--- config.mk ---
export PLATFORM = asap7
export DESIGN_NAME = latch_bank_ctrl_flat
export DESIGN_NICKNAME = d
export VERILOG_FILES = /design/src/rtl/latch_bank_ctrl_pkg.sv /design/src/rtl/latch_bank_ctrl_if.sv /design/src/rtl/latch_bank_ctrl_rr_arb2.sv /design/src/rtl/latch_bank_ctrl.sv /design/src/flat_wrapper.sv
export SDC_FILE = /design/constraint.sdc
export NUM_CORES = 1
export LEC_CHECK = 0
export ABC_CLOCK_PERIOD_IN_PS = 260
export BUFFER_PORTS_ARGS = -buffer_cell BUFx2_ASAP7_75t_R
export CORE_MARGIN = 0.5
export CORE_UTILIZATION = 48
export CORNER = WC
export CTS_BUF_LIST = BUFx4_ASAP7_75t_R BUFx8_ASAP7_75t_R
export DETAILED_ROUTE_END_ITERATION = 12
export PLACE_DENSITY = 0.79
export SETUP_SLACK_MARGIN = 30.0
export SLEW_MARGIN = 40
export SYNTH_ARGS = -nofsm -noshare
export SYNTH_HDL_FRONTEND = slang
export SYNTH_SLANG_ARGS = --single-unit
--- constraint.sdc ---
# times in ps, capacitances in fF
create_clock -name clk -period 260 [get_ports clk]
set_input_delay 65 -clock clk [delete_from_list [all_inputs] [get_ports clk]]
set_output_delay 65 -clock clk [all_outputs]
set_load 5 [all_outputs]
--- src/rtl/latch_bank_ctrl_pkg.sv ---
// Shared definitions for the latch bank write controller.
// Holds the FSM state encoding and small sizing helpers.
// No logic lives here.
package latch_bank_ctrl_pkg;

    // Write sequencing states; the encoding is fixed so that debug probes and
    // any later shared-resource blocks agree on the values.
    typedef enum logic [1:0] {
        IDLE  = 2'd0,
        SETUP = 2'd1,
        PULSE = 2'd2,
        HOLD  = 2'd3
    } state_t;

    // Width of a down-counter that must hold n-1; never less than one bit.
    function automatic int cnt_width(input int n);
        return (n > 1) ? $clog2(n) : 1;
    endfunction

endpackage

--- src/rtl/latch_bank_ctrl_if.sv ---
// Request/ack bus of the two write requesters plus the latch-array drive.
// Pure wiring, no latency.
// Requesters hold req until their ack; the controller paces them.
interface latch_bank_ctrl_if #(
    parameter int WIDTH = 8,
    parameter int DEPTH = 4,
    parameter int AW    = 2
);
    logic             req0;
    logic [AW-1:0]    addr0;
    logic [WIDTH-1:0] data0;
    logic             ack0;
    logic             req1;
    logic [AW-1:0]    addr1;
    logic [WIDTH-1:0] data1;
    logic             ack1;
    logic             err;
    logic [WIDTH-1:0] lat_d;
    logic [DEPTH-1:0] lat_en;
    logic             busy;

    // Requester side: drives requests, observes completion and latch drive.
    modport master (
        output req0, addr0, data0,
        output req1, addr1, data1,
        input  ack0, ack1, err, lat_d, lat_en, busy
    );

    // Controller side.
    modport slave (
        input  req0, addr0, data0,
        input  req1, addr1, data1,
        output ack0, ack1, err, lat_d, lat_en, busy
    );
endinterface

--- src/rtl/latch_bank_ctrl_rr_arb2.sv ---
// Two-way round-robin arbiter; gnt is combinational from req and last_grant.
// Latency: zero to grant; last_grant updates on the edge where accept is high.
// No backpressure of its own: the owner decides when a grant is taken via accept.
module rr_arb2 (
    input  logic clk,
    input  logic rst,
    input  logic req0,
    input  logic req1,
    input  logic accept,
    output logic gnt0,
    output logic gnt1
);

    // 1 means requester 1 was served last, so requester 0 wins the next tie.
    logic last_grant_q;
    logic last_grant_d;

    // Grant the lone requester, or on a tie the one not served last.
    always_comb begin
        gnt0 = req0 && (!req1 || last_grant_q);
        gnt1 = req1 && (!req0 || !last_grant_q);
    end

    // Remember who won once the grant is actually taken.
    always_comb begin
        last_grant_d = last_grant_q;
        if (accept && (gnt0 || gnt1)) begin
            last_grant_d = gnt1;
        end
    end

    // last_grant register; reset favours requester 0 on the first tie.
    always_ff @(posedge clk or posedge rst) begin
        if (rst) begin
            last_grant_q <= 1'b1;
        end else begin
            last_grant_q <= last_grant_d;
        end
    end

endmodule

--- src/rtl/latch_bank_ctrl.sv ---
// Write controller for a bank of level-sensitive latch words, two requesters.
// Latency: grant cycle, 1 SETUP, EN_CYCLES PULSE, 1 HOLD with ack (3+EN_CYCLES).
// Backpressure: requests are only sampled in IDLE; requesters hold req until ack.
module latch_bank_ctrl
    import latch_bank_ctrl_pkg::*;
#(
    parameter int WIDTH     = 8,
    parameter int DEPTH     = 4,
    parameter int AW        = 2,
    parameter int EN_CYCLES = 2
) (
    input  logic              clk,
    input  logic              rst,
    latch_bank_ctrl_if.slave  bus
);

    localparam int            CW       = cnt_width(EN_CYCLES);
    localparam logic [CW-1:0] CNT_LOAD = CW'(EN_CYCLES - 1);
    // DEPTH may equal 2**AW, so compare on AW+1 bits.
    localparam logic [AW:0]   DEPTH_W  = (AW + 1)'(DEPTH);

    state_t           state_q, state_d;
    logic [AW-1:0]    addr_q, addr_d;
    logic             id_q, id_d;
    logic             oob_q, oob_d;
    logic [CW-1:0]    cnt_q, cnt_d;

    logic [WIDTH-1:0] lat_d_q, lat_d_d;
    logic [DEPTH-1:0] lat_en_q, lat_en_d;
    logic             ack0_q, ack0_d;
    logic             ack1_q, ack1_d;
    logic             err_q, err_d;
    logic             busy_q, busy_d;

    logic             gnt0, gnt1;
    logic             accept;
    logic [AW-1:0]    sel_addr;
    logic [WIDTH-1:0] sel_data;

    // A grant is taken only from IDLE; requests seen while busy are ignored.
    assign accept   = (state_q == IDLE) && (bus.req0 || bus.req1);
    assign sel_addr = gnt1 ? bus.addr1 : bus.addr0;
    assign sel_data = gnt1 ? bus.data1 : bus.data0;

    rr_arb2 u_arb (
        .clk    (clk),
        .rst    (rst),
        .req0   (bus.req0),
        .req1   (bus.req1),
        .accept (accept),
        .gnt0   (gnt0),
        .gnt1   (gnt1)
    );

    // State and captured-request registers.
    always_ff @(posedge clk or posedge rst) begin
        if (rst) begin
            state_q <= IDLE;
            addr_q  <= '0;
            id_q    <= 1'b0;
            oob_q   <= 1'b0;
            cnt_q   <= '0;
        end else begin
            state_q <= state_d;
            addr_q  <= addr_d;
            id_q    <= id_d;
            oob_q   <= oob_d;
            cnt_q   <= cnt_d;
        end
    end

    // Next state: capture on grant, then setup, counted pulse, hold.
    always_comb begin
        state_d = state_q;
        addr_d  = addr_q;
        id_d    = id_q;
        oob_d   = oob_q;
        cnt_d   = cnt_q;
        unique case (state_q)
            IDLE: begin
                if (accept) begin
                    state_d = SETUP;
                    addr_d  = sel_addr;
                    id_d    = gnt1;
                    oob_d   = ({1'b0, sel_addr} >= DEPTH_W);
                end
            end
            SETUP: begin
                state_d = PULSE;
                cnt_d   = CNT_LOAD;
            end
            PULSE: begin
                if (cnt_q == '0) begin
                    state_d = HOLD;
                end else begin
                    cnt_d = cnt_q - 1'b1;
                end
            end
            HOLD: begin
                state_d = IDLE;
            end
            default: begin
                state_d = IDLE;
            end
        endcase
    end

    // Registered outputs, decoded from the upcoming state so they line up
    // with it: lat_d loads at the grant edge and is then frozen until the next
    // grant, which keeps D stable for the whole enable window.
    always_comb begin
        lat_d_d  = lat_d_q;
        lat_en_d = '0;
        if (accept) begin
            lat_d_d = sel_data;
        end
        if ((state_d == PULSE) && !oob_q) begin
            lat_en_d = {{(DEPTH-1){1'b0}}, 1'b1} << addr_q;
        end
        ack0_d = (state_d == HOLD) && !id_q;
        ack1_d = (state_d == HOLD) &&  id_q;
        err_d  = (state_d == HOLD) &&  oob_q;
        busy_d = (state_d != IDLE);
    end

    // Output registers; reset drops the enables immediately, mid-write included.
    always_ff @(posedge clk or posedge rst) begin
        if (rst) begin
            lat_d_q  <= '0;
            lat_en_q <= '0;
            ack0_q   <= 1'b0;
            ack1_q   <= 1'b0;
            err_q    <= 1'b0;
            busy_q   <= 1'b0;
        end else begin
            lat_d_q  <= lat_d_d;
            lat_en_q <= lat_en_d;
            ack0_q   <= ack0_d;
            ack1_q   <= ack1_d;
            err_q    <= err_d;
            busy_q   <= busy_d;
        end
    end

    assign bus.lat_d  = lat_d_q;
    assign bus.lat_en = lat_en_q;
    assign bus.ack0   = ack0_q;
    assign bus.ack1   = ack1_q;
    assign bus.err    = err_q;
    assign bus.busy   = busy_q;

endmodule

--- src/flat_wrapper.sv ---
// flat-port wrapper written by rule: the top's interface ports become plain ports
module latch_bank_ctrl_flat import latch_bank_ctrl_pkg::*;
#(
    parameter int WIDTH     = 8,
    parameter int DEPTH     = 4,
    parameter int AW        = 2,
    parameter int EN_CYCLES = 2
)
  (clk, rst, bus_req0, bus_addr0, bus_data0, bus_req1, bus_addr1, bus_data1, bus_ack0, bus_ack1, bus_err, bus_lat_d, bus_lat_en, bus_busy);
  latch_bank_ctrl_if #(.WIDTH(WIDTH), .DEPTH(DEPTH), .AW(AW)) bus_i ();
  input  logic clk;
  input  logic rst;
  input wire logic [$bits(bus_i.req0)-1:0] bus_req0;
  input wire logic [$bits(bus_i.addr0)-1:0] bus_addr0;
  input wire logic [$bits(bus_i.data0)-1:0] bus_data0;
  input wire logic [$bits(bus_i.req1)-1:0] bus_req1;
  input wire logic [$bits(bus_i.addr1)-1:0] bus_addr1;
  input wire logic [$bits(bus_i.data1)-1:0] bus_data1;
  output wire logic [$bits(bus_i.ack0)-1:0] bus_ack0;
  output wire logic [$bits(bus_i.ack1)-1:0] bus_ack1;
  output wire logic [$bits(bus_i.err)-1:0] bus_err;
  output wire logic [$bits(bus_i.lat_d)-1:0] bus_lat_d;
  output wire logic [$bits(bus_i.lat_en)-1:0] bus_lat_en;
  output wire logic [$bits(bus_i.busy)-1:0] bus_busy;
  assign bus_i.req0 = bus_req0;
  assign bus_i.addr0 = bus_addr0;
  assign bus_i.data0 = bus_data0;
  assign bus_i.req1 = bus_req1;
  assign bus_i.addr1 = bus_addr1;
  assign bus_i.data1 = bus_data1;
  assign bus_ack0 = bus_i.ack0;
  assign bus_ack1 = bus_i.ack1;
  assign bus_err = bus_i.err;
  assign bus_lat_d = bus_i.lat_d;
  assign bus_lat_en = bus_i.lat_en;
  assign bus_busy = bus_i.busy;
  latch_bank_ctrl #(.WIDTH(WIDTH), .DEPTH(DEPTH), .AW(AW), .EN_CYCLES(EN_CYCLES)) u_core (.clk(clk), .rst(rst), .bus(bus_i));
endmodule
==> impl_metrics.tcl, run 1 <==
set metrics [dict create \
    synth_area_leaders "DFFASRHQNx1, OA22x2, AO21x1, AND2x2, INVx1" \
    firstDrtPassIters 4 \
    min_period_over_period 1.13 \
    die-width_um 6.71 \
    crit_type "register to output pin" \
    grt_pass1_wl_um 528 \
    failed_checks "setup timing" \
    dpl_worst_slack_ps -34.6 \
    max_freq_mhz 3410 \
    io_pins 40 \
    finalWorstSetupSlack_ps -33.7 \
    total_leakage_power_nw 246 \
    ant_nets 0 \
    design.die.area_um2 45.0 \
    wire_per_inst_um 1.42 \
    h-tree-depth 1 \
    wl_m2_um 99 \
    grtUsageTotal 0.0972 \
    dieHeight_um 6.71 \
    drcViolationCount 0 \
    root_buffer "BUFx4" \
    area_growth_pct 54.1 \
    end_kind "output pin" \
    grt_start_max_net_pins 13 \
    core_area_um2 30.3 \
    crit_fanout 2 \
    final.setup.tns_ps -822 \
    slew_violations 0 \
    drive_gt1_frac 0.518 \
    hold_path_class "input port to async pin" \
    busiest_layer "M3" \
    row_count 20 \
    synth_top_area_share 0.533 \
    power.density_nw_per_um2 20200 \
    cts.clk_slew.worst_paths_ps 36 \
    skew_ps 4.47 \
    synth_top_flop_cell "DFFASRHQNx1" \
    hold_slack_ps 3.68 \
    synth_common_cells "DFFASRHQNx1, INVx1, AO21x1" \
    yosys_warnings 1 \
    slew-limit-headroom 0.690 \
    cp-start-kind "register" \
    required_ps 195 \
    ys_ff_latch 22 \
    hpwl_um 213 \
    clk_path_buf_depth 2 \
    finalWorstPathRequiredPeriod_ps 294 \
    synth_top_cell_by_area "DFFASRHQNx1" \
    yosys.cell_types.count 22 \
    dr_wl_m4_um 42 \
    clkSinkCount 22 \
    first_iter_violations 32 \
    port_buffers 38 \
    use_m3 0.215 \
    avgSynthCellArea_um2 0.150 \
    layout.nets 218 \
    cts_buffers 3 \
    rsz0062_at_grt "true" \
    grt_use_m4 0.0224 \
    tightest_slew_ps 99.1 \
    start_util 0.516 \
    overflow 0 \
    worstPathArrival_ps 229 \
    finalHoldViolations 0 \
    worst_ir_drop_vdd_uv 13400 \
    yosysSeqAreaShare 0.533 \
    netlist_instances 104 \
    via_count 1315 \
    maxCapViolCount 0 \
    status "finished with violations" \
    routed_wl_um 331 \
    dr_wl_m3_um 173 \
    vias_per_cell 5.64 \
    gr-usage-m2 0.200 \
    cts_tree "built" \
    antennaDiodeCount 0 \
    netlist_area_um2 15.6 \
    grt_pass1_vias 1296 \
    hold_buffers 0 \
    async_reset_ff_frac 1.00 \
    gp_congestion 0.484 \
    clk_latency_ps 75 \
    finalSetupViolations 37 \
]
==> cell type report <==
class | count | area, um^2
multi-input cells | 56 | 6.59
clock buffers | 4 | 0.481
tie cells | 23 | 1.01
repair buffers | 65 | 5.45
inverters | 23 | 1.06
well taps | 40 | 1.17
fillers | 154 | 6.23
flip-flops and latches | 22 | 8.34
==> flip-flops by register name, indices dropped and copies added (netlist names) <==
signal / count
u_core.bus.lat_d: 8
u_core.id_q: 1
u_core.bus.ack1: 1
u_core.addr_q: 2
u_core.bus.ack0: 1
u_core.bus.lat_en: 4
u_core.cnt_q: 1
u_core.u_arb.last_grant_q: 1
u_core.state_q: 2
u_core.bus.busy: 1
==> worst max-delay path, stage by stage (launching register included) <==
cell and delay (ps):
DFFASRHQNx1 91, INVx1 24, BUFx3 39
==> path summary, 6_finish.rpt <==
check                      depth (start not counted)  slack (ps)                        endpoint                             from
setup / recovery                                   2         -34                    bus_lat_d[2]  u_core.bus.lat_d[2]$_DFFE_PP0P_
hold / removal                                     2           4    u_core.addr_q[1]$_DFFE_PP0P_                              rst
setup reg to reg                                   5         -29  u_core.bus.lat_en[3]$_DFF_PP0_      u_core.state_q[0]$_DFF_PP0_
hold reg to reg                                    1          90         u_core.id_q$_DFFE_PP0P_          u_core.id_q$_DFFE_PP0P_
max in group asynchronous                          3         157    u_core.addr_q[0]$_DFFE_PP0P_                              rst
min in group clk                                   3          48    u_core.addr_q[1]$_DFFE_PP0P_                     bus_addr0[1]
==> per-layer routing <==
metal / vias to the layer above / part of all wire
M1: 492 / -
M2: 681 / 0.30
M3: 115 / 0.52
M4: 27 / 0.13
M5: 0 / 0.045
M6: 0 / 0
M7: - / 0
==> metrics by stage <==
| step | cells | area, um^2 | power [mW] | util |
|---|---|---|---|---|
| 2_1_floorplan | 125 | 16.6 | 0.322 | - |
| 3_3_place_gp | 212 | 21.1 | 0.369 | 0.696 |
| 3_5_place_dp | 212 | 21.1 | 0.372 | 0.696 |
| 4_1_cts | 227 | 23.0 | 0.463 | 0.759 |
| 5_1_grt | 233 | 24.1 | 0.500 | 0.795 |
| 6_report | 233 | 24.1 | 0.486 | 0.795 |
==> cells in the final DEF, fill, tap and decap left out, types with 2 or more instances in the layout <==
cell,Yosys,final
AO21x1,12,12
INVx1,22,21
BUFx6f,2,5
AOI211x1,2,2
AND2x2,11,2
DFFASRHQNx1,22,22
AND3x1,2,2
NOR2x1,2,2
NAND2x1,2,2
BUFx3,1,24
OA22x2,10,10
BUFx2,1,36
OA21x2,3,5
BUFx4,0,3
AND2x4,1,10
OAI21x1,4,5
TIEHIx1,1,22
==> where the power goes <==
group	switching (mW)	internal [mW]	total, mW
clock network	0.0230	0.0264	0.0494
logic	0.140	0.150	0.291
registers	0.0172	0.129	0.146
==> logic make-up (layout without fill, tap and decap cells) <==
group | after synthesis | in the layout | synth area share
and+or+nand+nor | 20 | 20 | 0.116
DFF | 22 | 22 | 0.533
xor gates and xnor gates | 1 | 1 | 0.0103
AOI/OAI and AO/OA | 31 | 34 | 0.232
other | 2 | 23 | 0.00559
buffers and inverters | 27 | 92 | 0.0941
adders and majority gates | 1 | 1 | 0.00839
==> repair_timing <==
| action | in CTS | in global routing |
|---|---|---|
| resized for setup | 28 | 14 |
| setup buffers | 8 | 5 |
| setup endpoints to repair | 37 | 37 |
| pin swaps | 3 | 16 |
| cloned | 3 | 1 |
| endpoints found under the hold margin | 0 | 0 |
Power figures use the tool's default switching activity.
==> run 2: changes to the inputs <==
REMOVE_ABC_BUFFERS = 1   (was not set)
==> impl_metrics.tcl, run 2 (synthesis results as in run 1) <==
set metrics [dict create \
    status "finished with violations" \
    failed_checks "setup timing" \
    max_freq_mhz 3380 \
    firstDrtPassIters 2 \
    port_buffers 38 \
    drcViolationCount 0 \
    finalSetupViolations 32 \
    critPathSlowestCell "DFFASRHQNx1" \
    grt_pass1_wl_um 501 \
    grt_pass1_vias 1342 \
    grt_start_max_net_pins 23 \
    cts.clk_slew.worst_paths_ps 34 \
    finalHoldViolations 0 \
    switching_share 0.381 \
    total_leakage_power_nw 223 \
    power_frac_seq 0.318 \
    vias_per_cell 5.61 \
    end_kind "output pin" \
    crit_type "register to output pin" \
    required_ps 195 \
    crit_fanout 2 \
    tightest_slew_ps 101 \
    crit_buf_inv 2 \
    clkPwrFrac 0.082 \
    design.die.area_um2 45.0 \
    clk_path_buf_depth 2 \
    combPwrFrac 0.600 \
    clkSinkCount 22 \
    finalWorstPathRequiredPeriod_ps 296 \
    min_period_over_period 1.14 \
    switchingPower_mw 0.177 \
    slew_violations 0 \
    final.setup.tns_ps -741 \
    core_area_um2 30.3 \
    cp_top_family "flip-flops" \
    io_pins 40 \
    hold_slack_ps 28.9 \
    finalWorstSetupSlack_ps -35.8 \
    area_growth_pct 47.3 \
    grtUsageTotal 0.0900 \
    overflow 0 \
    hpwl_um 212 \
    row_count 20 \
    start_util 0.516 \
    largest_reg_flops 8 \
    first_iter_violations 16 \
    post-route-util 0.760 \
    final_common_cell "BUFx2" \
    root_buffer "BUFx4" \
    maxCapViolCount 0 \
    mostFrequentLayoutCells "BUFx2, DFFASRHQNx1, TIEHIx1, BUFx3, INVx1" \
    worstPathArrival_ps 231 \
    worst_ir_drop_vdd_uv 11300 \
    fill_cells 152 \
    routed_wl_um 315 \
    clk_latency_ps 74 \
    ant_nets 0 \
    skew_ps 3.75 \
    slew-limit-headroom 0.685 \
    gp_congestion 0.500 \
    finalPower_mw 0.465 \
    layout.nets 214 \
    path_cells "INVx1 > BUFx3" \
    power.density_nw_per_um2 20200 \
    via_count 1280 \
    cts_tree "built" \
    antennaDiodeCount 0 \
    drive_gt1_frac 0.505 \
    die-width_um 6.71 \
    hold_path_class "input port to async pin" \
    dieHeight_um 6.71 \
    rsz0062_at_grt "true" \
    p_int_mw 0.288 \
    cp-start-kind "register" \
    wire_per_inst_um 1.38 \
    cts_buffers 3 \
    critical_path.max_stage_delay_ps 90 \
    h-tree-depth 1 \
]
run 2: path summary, 6_finish.rpt:
check	start	end	slack, ps	depth (start not counted)
min	rst	u_core.bus.lat_d[0]$_DFFE_PP0P_	29	3
max reg2reg	u_core.state_q[0]$_DFF_PP0_	u_core.id_q$_DFFE_PP0P_	-29	4
max	u_core.bus.lat_d[0]$_DFFE_PP0P_	bus_lat_d[0]	-36	2
min reg2reg	u_core.addr_q[0]$_DFFE_PP0P_	u_core.bus.lat_en[1]$_DFF_PP0_	91	1
min in group clk	bus_data0[6]	u_core.bus.lat_d[6]$_DFFE_PP0P_	51	3
max in group asynchronous	rst	u_core.u_arb.last_grant_q$_DFFE_PP1P_	168	3
run 2: power by group through the flow:
stage,Combinational (mW),Sequential (mW),Clock (mW)
global placement,0.222,0.148,0
global route,0.289,0.149,0.0410
floorplan,0.161,0.150,0
finish,0.279,0.148,0.0382
detailed placement,0.224,0.148,0
CTS,0.257,0.148,0.0386
run 2: through the flow:
stage / worst slack, ps / instances / area [um^2]
finish: -35.8 / 228 / 23.0
global placement: -25.5 / 209 / 20.8
detailed placement: -29.0 / 209 / 20.8
CTS: -35.1 / 222 / 22.4
global route: -41.2 / 228 / 23.0
floorplan: -46.4 / 121 / 16.1
run 2: timing repair:
item / CTS / global route
setup buffers: 6 / 6
cloned: 4 / 0
setup endpoints to repair: 37 / 37
pin swaps: 12 / 12
resized for setup: 23 / 7
hold buffers: 0 / 0
run 2: tightest hold or removal path, stage by stage:
cell and delay, ps:
BUFx2 23, INVx1 10, BUFx3 55
run 2: routing by layer:
metal / part of all wire / GRT usage / wire length [um]
M2: 0.30 / 0.177 / 94
M6: 0 / 0 / 0
M3: 0.53 / 0.204 / 167
M4: 0.11 / 0.0185 / 35
M5: 0.054 / 0.0400 / 17
M7: 0 / 0 / 0
run 2: area by class of cell:
| class | count | area (um^2) | share of cell area |
|---|---|---|---|
| Clock buffer | 3 | 0.306 | 0.0133 |
| Inverter | 23 | 1.08 | 0.0468 |
| Multi-Input combinational cell | 57 | 6.24 | 0.271 |
| Sequential cell | 22 | 8.34 | 0.362 |
| Tap cell | 40 | 1.17 | 0.0506 |
| Tie cell | 23 | 1.01 | 0.0437 |
| Timing Repair Buffer | 60 | 4.90 | 0.213 |
==> run 3: changes to the inputs <==
CORE_UTILIZATION = 46   (was 48)
CTS_BUF_LIST = BUFx4_ASAP7_75t_R BUFx8_ASAP7_75t_R BUFx16f_ASAP7_75t_R   (was BUFx4_ASAP7_75t_R BUFx8_ASAP7_75t_R)
PLACE_DENSITY = 0.77   (was 0.79)
SKIP_CTS_REPAIR_TIMING = 1   (was not set)
==> impl_metrics.tcl, run 3 (synthesis results as in run 1) <==
set metrics [dict create \
    grt_start_max_net_pins 15 \
    combPwrFrac 0.581 \
    port_buffers 38 \
    critical_path.max_stage_delay_ps 105 \
    worst_ir_drop_vdd_uv 13200 \
    finalSetupViolations 32 \
    placed_area_um2 21.0 \
    dieHeight_um 6.83 \
    antennaDiodeCount 0 \
    clkPwrFrac 0.105 \
    mostFrequentLayoutCells "BUFx2, BUFx3, DFFASRHQNx1, TIEHIx1, INVx1" \
    layout.cells.non_filler 226 \
    failed_checks "setup timing" \
    cts_buffers 3 \
    final_common_cell "BUFx2" \
    end_kind "register" \
    clk_latency_ps 75 \
    grt_pass1_wl_um 466 \
    p_int_mw 0.291 \
    rsz0062_at_grt "true" \
    clkSinkCount 22 \
    power_frac_seq 0.314 \
    area_growth_pct 46.7 \
    max_freq_mhz 3370 \
    wire_per_inst_um 1.35 \
    min_period_over_period 1.14 \
    clk_path_buf_depth 2 \
    core_area_um2 32.8 \
    maxCapViolCount 0 \
    drive_gt1_frac 0.505 \
    die-width_um 6.83 \
    largest_reg_flops 8 \
    path_cells "BUFx3 > OR3x1 > AO21x1 > NOR2x1" \
    routed_wl_um 305 \
    vias_per_cell 5.39 \
    drcViolationCount 0 \
    finalWorstSetupSlack_ps -36.9 \
    gp_congestion 0.484 \
    placed_cells 212 \
    cts_tree "built" \
    switchingPower_mw 0.175 \
    finalWorstPathRequiredPeriod_ps 297 \
    design.die.area_um2 46.7 \
    cp_top_family "flip-flops" \
    tightest_slew_ps 110 \
    grt_pass1_vias 1228 \
    critPathSlowestCell "DFFASRHQNx1" \
    power.density_nw_per_um2 20300 \
    first_iter_violations 20 \
    crit_buf_inv 1 \
    slew-limit-headroom 0.655 \
    hold_path_class "input port to async pin" \
    grtUsageTotal 0.0834 \
    finalHoldViolations 0 \
    cp-start-kind "register" \
    switching_share 0.375 \
    overflow 0 \
    layout.nets 209 \
    fin_area_um2 22.9 \
    root_buffer "BUFx4" \
    row_count 21 \
    slew_violations 0 \
    io_pins 40 \
    status "finished with violations" \
    total_leakage_power_nw 224 \
    crit_type "register to register" \
    via_count 1219 \
    start_util 0.478 \
    skew_ps 4.18 \
    fill_cells 178 \
    crit_fanout 4 \
    ant_nets 0 \
    finalPower_mw 0.466 \
    h-tree-depth 1 \
    required_ps 307 \
    worstPathArrival_ps 344 \
    firstDrtPassIters 2 \
    cts.clk_slew.worst_paths_ps 35 \
    hpwl_um 230 \
]
## run 3: metrics by stage
step / utilization / TNS (ps) / setup slack [ps] / hold slack (ps)
2_1_floorplan: - / -589 / -46.4 / 84.1
3_3_place_gp: 0.640 / -312 / -25.6 / 88.6
3_5_place_dp: 0.640 / -400 / -32.3 / 89.6
4_1_cts: 0.654 / -959 / -42.7 / 7.68
5_1_grt: 0.700 / -941 / -46.6 / 9.47
6_report: 0.700 / -771 / -36.9 / 7.33
## run 3: metal layers
layer,GRT usage,vias to the layer above,routed length [um]
M1,-,472,-
M2,0.151,638,91
M3,0.202,78,178
M4,0.0220,31,22
M5,0.0290,0,13
M6,0,0,0
M7,0,-,0
## run 3: final cells by class
type	instances	area [um^2]	area share
sequential	22	8.34	0.363
multi-input combinational	55	6.02	0.262
timing repair buffer	57	4.80	0.209
tap	42	1.22	0.0534
inverter	23	1.08	0.0470
tie	23	1.01	0.0438
clock buffer	4	0.481	0.0210
## run 3: final timing paths
kind	from	to	slack (ps)	depth (start not counted)
min in group clk	bus_data0[3]	u_core.bus.lat_d[3]$_DFFE_PP0P_	52	3
worst min register to register	u_core.id_q$_DFFE_PP0P_	u_core.id_q$_DFFE_PP0P_	89	1
worst max register to register	u_core.state_q[1]$_DFF_PP0_	u_core.bus.lat_en[3]$_DFF_PP0_	-37	4
worst max-delay path	u_core.state_q[1]$_DFF_PP0_	u_core.bus.lat_en[3]$_DFF_PP0_	-37	4
worst min-delay path	rst	u_core.state_q[1]$_DFF_PP0_	7	2
max in group asynchronous	rst	u_core.bus.lat_d[0]$_DFFE_PP0P_	158	3
## run 3: power groups by stage
stage | logic [mW] | registers, mW | clock network (mW)
2_1_floorplan | 0.161 | 0.150 | 0
3_3_place_gp | 0.222 | 0.147 | 0
3_5_place_dp | 0.225 | 0.148 | 0
4_1_cts | 0.226 | 0.146 | 0.0495
5_1_grt | 0.281 | 0.148 | 0.0519
6_report | 0.271 | 0.146 | 0.0490
